**src/rtl/vector_fifo_if.sv**
```systemverilog
// rtl/vector_fifo_if.sv - handshake and status bundle for vector_fifo
interface vector_fifo_if #(
  parameter int N          = 8,
  parameter int DATA_WIDTH = 32,
  parameter int IB_DEPTH   = 4
);
  localparam int OCC_W = $clog2(IB_DEPTH + 1);

  logic                            enqueue;
  logic                            eof_in;
  logic [N-1:0][DATA_WIDTH-1:0]    vector_in;
  logic                            dequeue;
  logic                            valid_out;
  logic                            eof_out;
  logic [N-1:0][DATA_WIDTH-1:0]    vector_out;
  logic                            empty;
  logic                            full;
  logic                            almost_full;
  logic [OCC_W-1:0]                occupancy;
  logic [15:0]                     drop_count;

  modport master (
    output enqueue, eof_in, vector_in, dequeue,
    input  valid_out, eof_out, vector_out, empty, full, almost_full, occupancy, drop_count
  );

  modport slave (
    input  enqueue, eof_in, vector_in, dequeue,
    output valid_out, eof_out, vector_out, empty, full, almost_full, occupancy, drop_count
  );
endinterface

```
**src/rtl/vector_fifo.sv**
```systemverilog
// rtl/vector_fifo.sv - circular-buffer vector FIFO with eof tag, 1-cycle read; optional VECTOR_FIFO_DROP_STATS_EN drop counter
module vector_fifo #(
  parameter int N          = 8,
  parameter int DATA_WIDTH = 32,
  parameter int IB_DEPTH   = 4,
  parameter int AF_THRESH  = IB_DEPTH - 1
) (
  input  logic          clk,
  input  logic          reset,
  vector_fifo_if.slave  bus
);
  localparam int OCC_W = $clog2(IB_DEPTH + 1);
  localparam int PTR_W = (IB_DEPTH > 1) ? $clog2(IB_DEPTH) : 1;
  localparam logic [PTR_W-1:0] LAST_PTR  = PTR_W'(IB_DEPTH - 1);
  localparam logic [OCC_W-1:0] DEPTH_OCC = OCC_W'(IB_DEPTH);
  localparam logic [OCC_W-1:0] AF_OCC    = OCC_W'(AF_THRESH);

  typedef logic [N-1:0][DATA_WIDTH-1:0] vec_t;

  vec_t             mem_vec [IB_DEPTH];
  logic             mem_eof [IB_DEPTH];
  logic [PTR_W-1:0] wr_ptr;
  logic [PTR_W-1:0] rd_ptr;
  logic [OCC_W-1:0] occ;
  logic             empty;
  logic             full;
  logic             deq_acc;
  logic             enq_acc;
  logic             valid_q;
  logic             eof_q;
  vec_t             vec_q;

  assign empty = (occ == '0);
  assign full  = (occ == DEPTH_OCC);

  // A dequeue on an empty buffer is ignored even if an enqueue lands in the
  // same cycle, so there is never a write-to-read bypass.
  assign deq_acc = bus.dequeue && !empty;
  // A full buffer still accepts a write when the head leaves in the same cycle.
  assign enq_acc = bus.enqueue && (!full || deq_acc);

  assign bus.empty       = empty;
  assign bus.full        = full;
  assign bus.almost_full = (occ >= AF_OCC);
  assign bus.occupancy   = occ;
  assign bus.valid_out   = valid_q;
  assign bus.eof_out     = eof_q;
  assign bus.vector_out  = vec_q;

  // Pointer and occupancy bookkeeping; pointers wrap at IB_DEPTH-1 so any depth works.
  always_ff @(posedge clk) begin
    if (reset) begin
      wr_ptr <= '0;
      rd_ptr <= '0;
      occ    <= '0;
    end else begin
      if (enq_acc) wr_ptr <= (wr_ptr == LAST_PTR) ? '0 : wr_ptr + PTR_W'(1);
      if (deq_acc) rd_ptr <= (rd_ptr == LAST_PTR) ? '0 : rd_ptr + PTR_W'(1);
      if (enq_acc && !deq_acc)      occ <= occ + OCC_W'(1);
      else if (deq_acc && !enq_acc) occ <= occ - OCC_W'(1);
    end
  end

  // Entry storage; contents are left untouched by reset, the pointers make them stale.
  always_ff @(posedge clk) begin
    if (!reset && enq_acc) begin
      mem_vec[wr_ptr] <= bus.vector_in;
      mem_eof[wr_ptr] <= bus.eof_in;
    end
  end

  // Registered read port: data and eof appear one cycle after the accepted dequeue and hold otherwise.
  always_ff @(posedge clk) begin
    if (reset) begin
      valid_q <= 1'b0;
      eof_q   <= 1'b0;
      vec_q   <= '0;
    end else begin
      valid_q <= deq_acc;
      if (deq_acc) begin
        vec_q <= mem_vec[rd_ptr];
        eof_q <= mem_eof[rd_ptr];
      end
    end
  end

`ifdef VECTOR_FIFO_DROP_STATS_EN
  logic [15:0] drop_q;

  // Count enqueues turned away by a full buffer, sticking at all-ones.
  always_ff @(posedge clk) begin
    if (reset) begin
      drop_q <= '0;
    end else if (bus.enqueue && !enq_acc && (drop_q != 16'hFFFF)) begin
      drop_q <= drop_q + 16'd1;
    end
  end

  assign bus.drop_count = drop_q;
`else
  assign bus.drop_count = 16'd0;
`endif
endmodule

```
**src/flat_wrapper.sv**
```systemverilog
// flat-port wrapper written by rule: the top's interface ports become plain ports
module vector_fifo_flat 
#(
  parameter int N          = 8,
  parameter int DATA_WIDTH = 32,
  parameter int IB_DEPTH   = 4,
  parameter int AF_THRESH  = IB_DEPTH - 1
)
  (clk, reset, bus_enqueue, bus_eof_in, bus_vector_in, bus_dequeue, bus_valid_out, bus_eof_out, bus_vector_out, bus_empty, bus_full, bus_almost_full, bus_occupancy, bus_drop_count);
  vector_fifo_if #(.N(N), .DATA_WIDTH(DATA_WIDTH), .IB_DEPTH(IB_DEPTH)) bus_i ();
  input  logic clk;
  input  logic reset;
  input wire logic [$bits(bus_i.enqueue)-1:0] bus_enqueue;
  input wire logic [$bits(bus_i.eof_in)-1:0] bus_eof_in;
  input wire logic [$bits(bus_i.vector_in)-1:0] bus_vector_in;
  input wire logic [$bits(bus_i.dequeue)-1:0] bus_dequeue;
  output wire logic [$bits(bus_i.valid_out)-1:0] bus_valid_out;
  output wire logic [$bits(bus_i.eof_out)-1:0] bus_eof_out;
  output wire logic [$bits(bus_i.vector_out)-1:0] bus_vector_out;
  output wire logic [$bits(bus_i.empty)-1:0] bus_empty;
  output wire logic [$bits(bus_i.full)-1:0] bus_full;
  output wire logic [$bits(bus_i.almost_full)-1:0] bus_almost_full;
  output wire logic [$bits(bus_i.occupancy)-1:0] bus_occupancy;
  output wire logic [$bits(bus_i.drop_count)-1:0] bus_drop_count;
  assign bus_i.enqueue = bus_enqueue;
  assign bus_i.eof_in = bus_eof_in;
  assign bus_i.vector_in = bus_vector_in;
  assign bus_i.dequeue = bus_dequeue;
  assign bus_valid_out = bus_i.valid_out;
  assign bus_eof_out = bus_i.eof_out;
  assign bus_vector_out = bus_i.vector_out;
  assign bus_empty = bus_i.empty;
  assign bus_full = bus_i.full;
  assign bus_almost_full = bus_i.almost_full;
  assign bus_occupancy = bus_i.occupancy;
  assign bus_drop_count = bus_i.drop_count;
  vector_fifo #(.N(N), .DATA_WIDTH(DATA_WIDTH), .IB_DEPTH(IB_DEPTH), .AF_THRESH(AF_THRESH)) u_core (.clk(clk), .reset(reset), .bus(bus_i));
endmodule
```
**config.mk**
```make
export PLATFORM = asap7
export DESIGN_NAME = vector_fifo_flat
export DESIGN_NICKNAME = d
export VERILOG_FILES = /design/src/rtl/vector_fifo_if.sv /design/src/rtl/vector_fifo.sv /design/src/flat_wrapper.sv
export SDC_FILE = /design/constraint.sdc
export NUM_CORES = 1
export LEC_CHECK = 0
export BUFFER_PORTS_ARGS = -buffer_cell BUFx2_ASAP7_75t_R
export CORE_MARGIN = 3
export CORE_UTILIZATION = 52
export CORNER = BC
export CTS_BUF_LIST = BUFx2_ASAP7_75t_R
export CTS_CLUSTER_SIZE = 10
export DETAILED_ROUTE_END_ITERATION = 10
export PLACE_DENSITY = 0.75
export SYNTH_ARGS = -nofsm -noshare
export SYNTH_HDL_FRONTEND = slang
export SYNTH_SLANG_ARGS = --single-unit
export TNS_END_PERCENT = 50
```
**constraint.sdc**
```tcl
# times in ps, capacitances in fF
create_clock -name clk -period 200 [get_ports clk]
set_input_delay 60 -clock clk [delete_from_list [all_inputs] [get_ports clk]]
set_output_delay 60 -clock clk [all_outputs]
set_load 1 [all_outputs]
```
==> metrics.cfg, run 1 <==
[floorplan]
die_area_sq_mm = 0.00212
die_w_um = 46.0
initial_utilization_pct = 52.5
core_area_sq_mm = 0.00159
die_h_um = 46.0
ios = 541
fp-row-count = 147

[finish]
area_delta_synth_final_pct = 27.7
multi_input_area_sq_um = 373
antenna_cells = 0
drive_gt1_share_pct = 43.8
fillers = 6598
finalNetCount = 8852
regArea_sq_um = 377

[logic_synthesis]
ys_seq_area_share_pct = 45.3
synth_warnings = 1
synth_seq_cells = 1293
ys_types = 24
synth_area_sq_um = 833
synthArstFlopShare_pct = 0
ys.flop_type = DFFHQNx1
synthCells = 6338
synth.avg_cell_area_sq_um = 0.131

[routing]
drt_iter0_markers = 1774
drc = 0
vias = 71312
vias_per_cell = 7.84
wirelength_um = 25200
wl_per_cell_um = 2.77
drtAntennaViolNets = 0
drt_pass1_iterations = 7

[place]
dp_hpwl_um = 15400
io_buffer_count = 524
pre_cts_slack_ps = -52.8
gp_congestion = 0.574

[sta]
grt_setup_unrepaired = yes
post-route-min-period_ps = 282
slew_headroom_pct = 63.5
setup_slack_ps = -82.2
worst_pin_slew_ps = 117
drv_slew = 0
max_clock_freq_mhz = 3540
setup_viol = 1551
fin_worst_skew_ps = 10.5
hold_viol = 0
fin_crit_sh_pct = 141

[worst_setup_path]
critical_path.max_fanout = 5
crit_type = reg2out
startpoint_type = register
critPathCaptureType = primary output
arrival_ps = 222
cp.required_ps = 140

[grt]
grt_max_degree = 52
grt_pass1_wl_um = 35100
grt_usage_pct = 13.0
overflow = 0
grt_pass1_vias = 61948

[power]
p_leak_nw = 654
powerDensity_mw_per_mm2 = 29800
totalPowerFinal_w = 0.0316
ir_drop_v = 0.00824

[clock_tree]
cts-root-buf = BUFx2
path_clk_slew_ps = 21
clk_latency_ps = 114
htreeDepth = 4
cts_buffers = 213
cts_tree = done
cts.sinks = 1293
cts.path.max_buffers = 3

[status]
violations = setup timing
status = complete, but fails checks

[hold_path]
hold_class = in2reg

[run]
maxCapViolCount = 0

==> cell type report <==
type                    instances  share of cell area (%)
flip-flops and latches       1293                    35.5
multi-input cells            3646                    35.1
repair buffers               2640                    22.7
inverters                     781                    3.26
clock buffers                 304                    2.08
well taps                     368                    1.01
clock inverters                51                   0.299
tie cells                      16                  0.0658
==> worst paths after layout <==
check / start / to / slack [ps] / cells past startpoint
worst min register to register: u_core.mem_vec[1][123]$_DFFE_PP_ / u_core.mem_vec[1][123]$_DFFE_PP_ / 46 / 2
worst min-delay path: bus_vector_in[133] / u_core.mem_vec[3][133]$_DFFE_PP_ / 19 / 7
worst max register to register: u_core.bus.occupancy[1]$_SDFFE_PP0P_ / u_core.bus.vector_out[3]$_SDFFE_PP0P_ / -56 / 11
worst max-delay path: u_core.bus.occupancy[2]$_SDFFE_PP0P_ / bus_full / -82 / 4
==> power breakdown <==
group	total, W	internal, W	switching [W]
registers	0.0165	0.0143	0.00222
logic	0.00939	0.00538	0.00402
clock network	0.00574	0.00208	0.00366
==> worst max-delay path, stage by stage, from the launching register on <==
cell      delay [ps]
DFFHQNx1          42
BUFx3             19
INVx3              8
AND3x1            22
BUFx3             15
==> registers in the layout, summed over array words and instances, names as in the netlist <==
signal,count
u_core.bus.eof_out,1
u_core.bus.occupancy,3
u_core.bus.valid_out,1
u_core.bus.vector_out,256
u_core.mem_eof,4
u_core.mem_vec,1024
u_core.rd_ptr,2
u_core.wr_ptr,2
==> Yosys cell counts, types with 2 or more instances <==
cell type / number / area share [%]
NOR2x1: 3 / 0.032
OR3x1: 261 / 2.7
AND3x1: 5 / 0.053
AOI21x1: 1029 / 14
BUFx4f: 18 / 0.25
DFFHQNx1: 1293 / 45
INVx1: 781 / 4.1
BUFx6f: 31 / 0.54
XNOR2x2: 3 / 0.058
OR2x2: 3 / 0.032
NAND2x1: 518 / 5.4
OA21x2: 3 / 0.037
AND2x2: 7 / 0.074
BUFx2: 508 / 4.4
BUFx3: 59 / 0.62
BUFx12f: 2 / 0.063
AO21x1: 1032 / 11
OA211x2: 775 / 11
AND3x4: 2 / 0.049
==> per-layer routing <==
layer / vias to the layer above / wire (um) / global-route usage [%]
M7: - / 2 / 0.0130
M6: 2 / 9 / 0
M5: 18 / 924 / 3.10
M4: 789 / 3910 / 4.24
M3: 6286 / 12400 / 26.8
M2: 38084 / 7940 / 28.8
M1: 26133 / - / -
==> layout by cell type, fill, tap and decap left out <==
cell | synthesis | layout
BUFx2 | 508 | 1898
DFFHQNx1 | 1293 | 1291
AO21x1 | 1032 | 1032
AOI21x1 | 1029 | 1029
OA211x2 | 775 | 775
INVx1 | 781 | 751
BUFx3 | 59 | 657
NAND2x1 | 518 | 517
OR3x1 | 261 | 261
BUFx6f | 31 | 260
BUFx12f | 2 | 97
INVx2 | 0 | 69
BUFx4 | 0 | 21
TIELOx1 | 1 | 16
INVx3 | 0 | 6
BUFx4f | 18 | 6
INVx4 | 0 | 4
AND3x4 | 2 | 4
AND3x1 | 5 | 4
AND2x6 | 0 | 4
XNOR2x2 | 3 | 3
OA21x2 | 3 | 3
AND2x2 | 7 | 3
NOR2x2 | 0 | 2
OR2x2 | 3 | 2
INVx5 | 0 | 2
BUFx16f | 0 | 2
BUFx24 | 0 | 2
DFFHQNx3 | 0 | 2
OR2x6 | 0 | 1
OR4x1 | 1 | 1
NOR2x1 | 3 | 1
NAND2x2 | 0 | 1
AO22x1 | 1 | 1
AND2x4 | 1 | 1
OR5x1 | 1 | 1
BUFx8 | 0 | 1
==> per-stage QoR <==
stage	cells	TNS, ps	instance area, sq um	util, %	hold WS (ps)
6_report	9099	-52486	1060	67.0	18.7
3_5_place_dp	7099	-45759	890	56.1	45.9
3_3_place_gp	7099	-44064	890	56.1	45.7
2_1_floorplan	6353	-901	837	-	45.0
4_1_cts	8885	-42703	1030	65.1	0.0271
5_1_grt	9099	-65162	1060	67.0	-0.0518
==> cells by family after synthesis <==
group	count (synthesis)	share of synthesized area, %
compound gates	2840	36.2
buf+inv	1399	10.0
flops	1293	45.3
simple gates	802	8.47
xor+xnor	3	0.0578
other cells	1	0.00525
==> repair_timing <==
action | 4_1_cts | 5_1_grt
gates resized for setup | 379 | 214
gates cloned | 25 | 48
hold endpoints to repair | 1034 | 131
endpoints found under the setup margin | 1267 | 1551
pin swaps | 16 | 24
hold buffers | 1284 | 50
setup buffers | 122 | 120
Power figures use the tool's default switching activity.
==> inputs of run 2 (changes only) <==
Settings changed: ABC_AREA from default to 1.
==> metrics.cfg, run 2 <==
[status]
status = complete, but fails checks
violations = setup timing

[floorplan]
die_w_um = 45.9
core_area_sq_mm = 0.00157
fp-row-count = 146
die_area_sq_mm = 0.00211
die_h_um = 45.9
initial_utilization_pct = 52.7
ios = 541

[worst_setup_path]
arrival_ps = 400
crit_type = reg2reg
startpoint = u_core.bus.occupancy[0]$_SDFFE_PP0P_
cp.required_ps = 305
critPathCaptureType = register
regToRegStartpoint = u_core.bus.occupancy[0]$_SDFFE_PP0P_
startpoint_type = register
critical_path.max_fanout = 13

[routing]
drtAntennaViolNets = 0
drc = 0
wirelength_um = 21100
m3_length_um = 10100
wl_m2_um = 7370
vias_per_cell = 7.19
drt_pass1_iterations = 5
wl_m4_um = 2910
vias = 63165
drt_iter0_markers = 1002
wl_per_cell_um = 2.41

[finish]
drive_gt1_share_pct = 35.4
final_core_util_pct = 64.7
regArea_sq_um = 377
fillers = 7009
area_delta_synth_final_pct = 22.8
multi_input_area_sq_um = 372
antenna_cells = 0
top_register = u_core.mem_vec
finalNetCount = 8556
final_common_cell = BUFx2
final_cell_mix = 1870 x BUFx2, 1545 x AO21x1, 1289 x DFFHQNx1
largest_reg_flops = 1024

[grt]
grt_pass1_vias = 59065
overflow = 0
grt_usage_pct = 11.6
grt_pass1_wl_um = 31900
grt_max_degree = 42

[place]
gp_congestion = 0.571
pre_cts_slack_ps = -50.2
dp_hpwl_um = 13700
io_buffer_count = 524

[clock_tree]
cts.sinks = 1293
cts_buffers = 216
cts-root-buf = BUFx2
cts.path.max_buffers = 3
clk_latency_ps = 120
htreeDepth = 4
cts_tree = done
path_clk_slew_ps = 22

[logic_synthesis]
synth_seq_cells = 1293
ys_seq_area_share_pct = 45.5
yosysTopAreaCellShare_pct = 45.5
synth.avg_cell_area_sq_um = 0.133
synth_comb_area_leader = compound AO/OA/AOI/OAI gates
synth_fa_ha_area_share_pct = 0
synthCells = 6221
synth-xor-area-share_pct = 0.0194
synth.top_cells.by_area = DFFHQNx1 46%, AO21x1 16%, AOI21x1 15%
synth-compound-area-share_pct = 30.9
yosys.area_share.simple_pct = 13.9
ys.flop_type = DFFHQNx1
synth_top_cell_by_area = DFFHQNx1
synthArstFlopShare_pct = 0
synth_warnings = 1
synth_area_sq_um = 828
ys_top_cells_by_count = 1545 x AO21x1, 1293 x DFFHQNx1, 1033 x AOI21x1
ys_types = 24
synthMostInstantiatedCell = AO21x1

[hold_path]
hold_class = in2reg
hold_start = bus_vector_in[37]

[sta]
post-route-min-period_ps = 295
grt_setup_unrepaired = yes
slew_headroom_pct = 66.4
fin_crit_sh_pct = 147
drv_slew = 0
setup_slack_ps = -94.9
worst_pin_slew_ps = 107
fin_worst_skew_ps = 16.0
fin_tns_setup_ps = -89644
max_clock_freq_mhz = 3390
hold_viol = 0
setup_viol = 1555

[run]
maxCapViolCount = 0

[power]
p_leak_nw = 638
ir_drop_v = 0.00976
powerDensity_mw_per_mm2 = 36700

## run 2: final timing paths
check | to | slack (ps) | cells after the start
worst max-delay path | u_core.mem_vec[0][206]$_DFFE_PP_ | -95 | 10
worst min-delay path | u_core.mem_vec[1][37]$_DFFE_PP_ | 18 | 8
worst max register to register | u_core.mem_vec[0][206]$_DFFE_PP_ | -95 | 10
worst min register to register | u_core.mem_vec[3][204]$_DFFE_PP_ | 35 | 1
## run 2: repair_timing
item,4_1_cts,5_1_grt
setup buffers,67,11
gates cloned,23,10
resized for setup,392,64
endpoints found under the setup margin,1550,1555
hold endpoints to repair,1034,29
pin swaps,14,5
hold buffers,1293,13
## run 2: cell families (layout without fill, tap and decap cells)
| logic type | count (synthesis) | in the layout |
|---|---|---|
| AO/OA/AOI/OAI | 2583 | 2583 |
| XOR/XNOR | 1 | 1 |
| buffers and inverters | 1033 | 3218 |
| flip-flops | 1293 | 1293 |
| other | 1 | 16 |
| AND/OR/NAND/NOR | 1310 | 1310 |
## run 2: power breakdown
part           total, W  switching (W)  internal [W]
sequential       0.0189        0.00274        0.0162
clock           0.00566        0.00358       0.00208
combinational    0.0127        0.00570       0.00700
total            0.0373         0.0120        0.0253
## run 2: final cells by class
type / count / area share, %
Clock buffer: 306 / 2.19
Clock inverter: 38 / 0.271
Inverter: 530 / 2.31
Multi-Input combinational cell: 3894 / 36.6
Sequential cell: 1293 / 37.1
Tap cell: 366 / 1.05
Tie cell: 16 / 0.0689
Timing Repair Buffer: 2344 / 20.4
## run 2: worst max-delay path, stage by stage (launching register included)
cell and delay (ps):
DFFHQNx2 52, BUFx3 20, BUFx6f 13, NAND3x1 11, OAI21x1 13, BUFx3 19
OR4x2 36, BUFx6f 19, BUFx3 38, NOR2x1 15, AOI21x1 8
## run 2: routing by layer
layer,up-vias,track usage [%]
M1,24483,-
M2,33705,26.1
M3,4291,23.6
M4,684,4.26
M5,2,2.75
M6,0,0
M7,-,0
## run 2: per-stage QoR
stage / total power, W / instances / area (sq um) / hold slack (ps)
2_1_floorplan: 0.0277 / 6236 / 829 / 34.3
3_3_place_gp: 0.0302 / 7028 / 871 / 35.0
3_5_place_dp: 0.0303 / 7028 / 871 / 35.4
4_1_cts: 0.0371 / 8753 / 1010 / 0.401
5_1_grt: 0.0384 / 8787 / 1020 / -1.19
6_report: 0.0373 / 8787 / 1020 / 18.0
==> inputs of run 3 (changes only) <==
Settings changed: PLACE_DENSITY 0.75 to 0.79.
==> metrics.cfg, run 3 (synthesis results as in run 2) <==
[sta]
post-route-min-period_ps = 292
slew_headroom_pct = 65.9
hold_viol = 0
grt_setup_unrepaired = yes
worst_pin_slew_ps = 109
fin_tns_setup_ps = -75493
setup_viol = 1554
fin_worst_skew_ps = 12.5
hold-worst-slack_ps = 19.7
setup_slack_ps = -92.5
fin_crit_sh_pct = 146
drv_slew = 0
max_clock_freq_mhz = 3420

[routing]
drt_iter0_markers = 1135
drc = 0
vias = 65048
wl_per_cell_um = 2.54
drtAntennaViolNets = 0
vias_per_cell = 7.34
drt_pass1_iterations = 5
wirelength_um = 22500

[worst_setup_path]
r2r_slack_ps = -92
startpoint_type = register
critical_path.max_fanout = 15
startpoint = u_core.bus.occupancy[0]$_SDFFE_PP0P_
regToRegStartpoint = u_core.bus.occupancy[0]$_SDFFE_PP0P_
crit_end = u_core.mem_vec[1][143]$_DFFE_PP_
arrival_ps = 391
crit_type = reg2reg
critPathCaptureType = register
cp.required_ps = 299
r2r_cells = 11
r2r_end = u_core.mem_vec[1][143]$_DFFE_PP_

[clock_tree]
cts_tree = done
clk_latency_ps = 116
cts.path.max_buffers = 3
htreeDepth = 4
cts_buffers = 215
cts-root-buf = BUFx2
path_clk_slew_ps = 20
cts.sinks = 1293

[power]
power.net_switching_w = 0.0122
p_leak_nw = 660
internal_power_w = 0.0252
p_sw_share_pct = 32.6
powerDensity_mw_per_mm2 = 36300
ir_drop_v = 0.00932
comb_power_share_pct = 34.0
p_seq_share_pct = 50.7
clockPowerShare_pct = 15.3

[finish]
post-route-cell-area_sq_mm = 0.00103
final_cell_mix = 1872 x BUFx2, 1545 x AO21x1, 1289 x DFFHQNx1
fillers = 6312
antenna_cells = 0
finalNetCount = 8623
multi_input_area_sq_um = 376
final_common_cell = BUFx2
area_delta_synth_final_pct = 24.4
largest_reg_flops = 1024
top_register = u_core.mem_vec
regArea_sq_um = 377
drive_gt1_share_pct = 36.8
finalNonFillerCells = 8864

[grt]
grt_pass1_wl_um = 32200
grt_max_degree = 57
grt_usage_pct = 11.8
overflow = 0
grt_pass1_vias = 59285

[place]
gp_congestion = 0.568
dpl_cell_area_sq_um = 866
io_buffer_count = 524
dp_hpwl_um = 13700
place_inst = 6994

[floorplan]
die_area_sq_mm = 0.00211
ios = 541
fp-row-count = 146
die_h_um = 45.9
initial_utilization_pct = 52.7
core_area_sq_mm = 0.00157
die_w_um = 45.9

[hold_path]
hold_class = in2reg
hold_start = bus_vector_in[246]

[status]
status = complete, but fails checks
violations = setup timing

[run]
maxCapViolCount = 0

-- run 3: cell types whose count changed in the layout (fill, tap and decap cells not counted), sizes merged --
cell,before,now
CKINVDC,1,0
BUF,2650,2723
INV,567,572
-- run 3: area by class of cell --
type,count,share of cell area (%)
flip-flops and latches,1293,36.6
well taps,366,1.04
clock buffers,311,2.20
clock inverters,42,0.258
repair buffers,2412,21.0
tie cells,16,0.0680
multi-input cells,3894,36.5
inverters,530,2.28
-- run 3: power groups by stage --
| stage | logic (W) | clock network [W] | registers, W |
|---|---|---|---|
| 2_1_floorplan | 0.00874 | 0 | 0.0189 |
| 3_3_place_gp | 0.0108 | 0 | 0.0192 |
| 3_5_place_dp | 0.0109 | 0 | 0.0193 |
| 4_1_cts | 0.0120 | 0.00567 | 0.0189 |
| 5_1_grt | 0.0132 | 0.00606 | 0.0191 |
| 6_report | 0.0127 | 0.00573 | 0.0190 |
-- run 3: metrics by stage --
stage                     power (W)  worst slack, ps  utilization (%)
final                        0.0374            -92.5             65.5
after CTS                    0.0366             -107             63.7
after detailed placement     0.0302            -35.9             55.2
after global placement       0.0300            -35.0             55.2
after floorplan              0.0277            -2.00                -
after global routing         0.0385             -114             65.5
-- run 3: worst max-delay path, stage by stage, from the launching register on --
cell and delay (ps):
DFFHQNx2 49, BUFx6f 17, BUFx3 13, BUFx6f 12, NAND3x2 9, OAI21x1 13
BUFx3 17, OR4x2 32, BUFx3 17, BUFx12f 13, BUFx4 45, AOI21x1 11
-- run 3: how the worst min path moves through the flow --
stage	cells after the start	slack (ps)	end
after floorplan	1	34	u_core.mem_eof[3]$_DFFE_PP_
after global placement	1	35	u_core.mem_vec[3][100]$_DFFE_PP_
after detailed placement	1	35	u_core.mem_vec[3][147]$_DFFE_PP_
after CTS	7	0.08	u_core.bus.occupancy[1]$_SDFFE_PP0P_
after global routing	8	-0.1	u_core.mem_vec[0][5]$_DFFE_PP_
final	7	20	u_core.mem_vec[2][246]$_DFFE_PP_
-- run 3: what timing repair did --
| action | 4_1_cts | 5_1_grt |
|---|---|---|
| endpoints found under the hold margin | 1032 | 32 |
| pin swaps | 6 | 30 |
| setup endpoints to repair | 1517 | 1553 |
| setup buffers | 60 | 104 |
| hold buffers | 1288 | 12 |
| gates resized for setup | 352 | 261 |
| cloned | 13 | 42 |
-- run 3: routing by layer --
metal  vias to the layer above  part of all wire (%)  track usage, %  wire length [um]
M6                           4                 0.018               0                 4
M7                           -                 0.013               0                 3
M5                          17                   3.6            2.88               804
M4                         776                    15            4.70              3410
M3                        5157                    49            23.9             11000
M2                       34468                    33            25.9              7340
M1                       24626                     -               -                 -
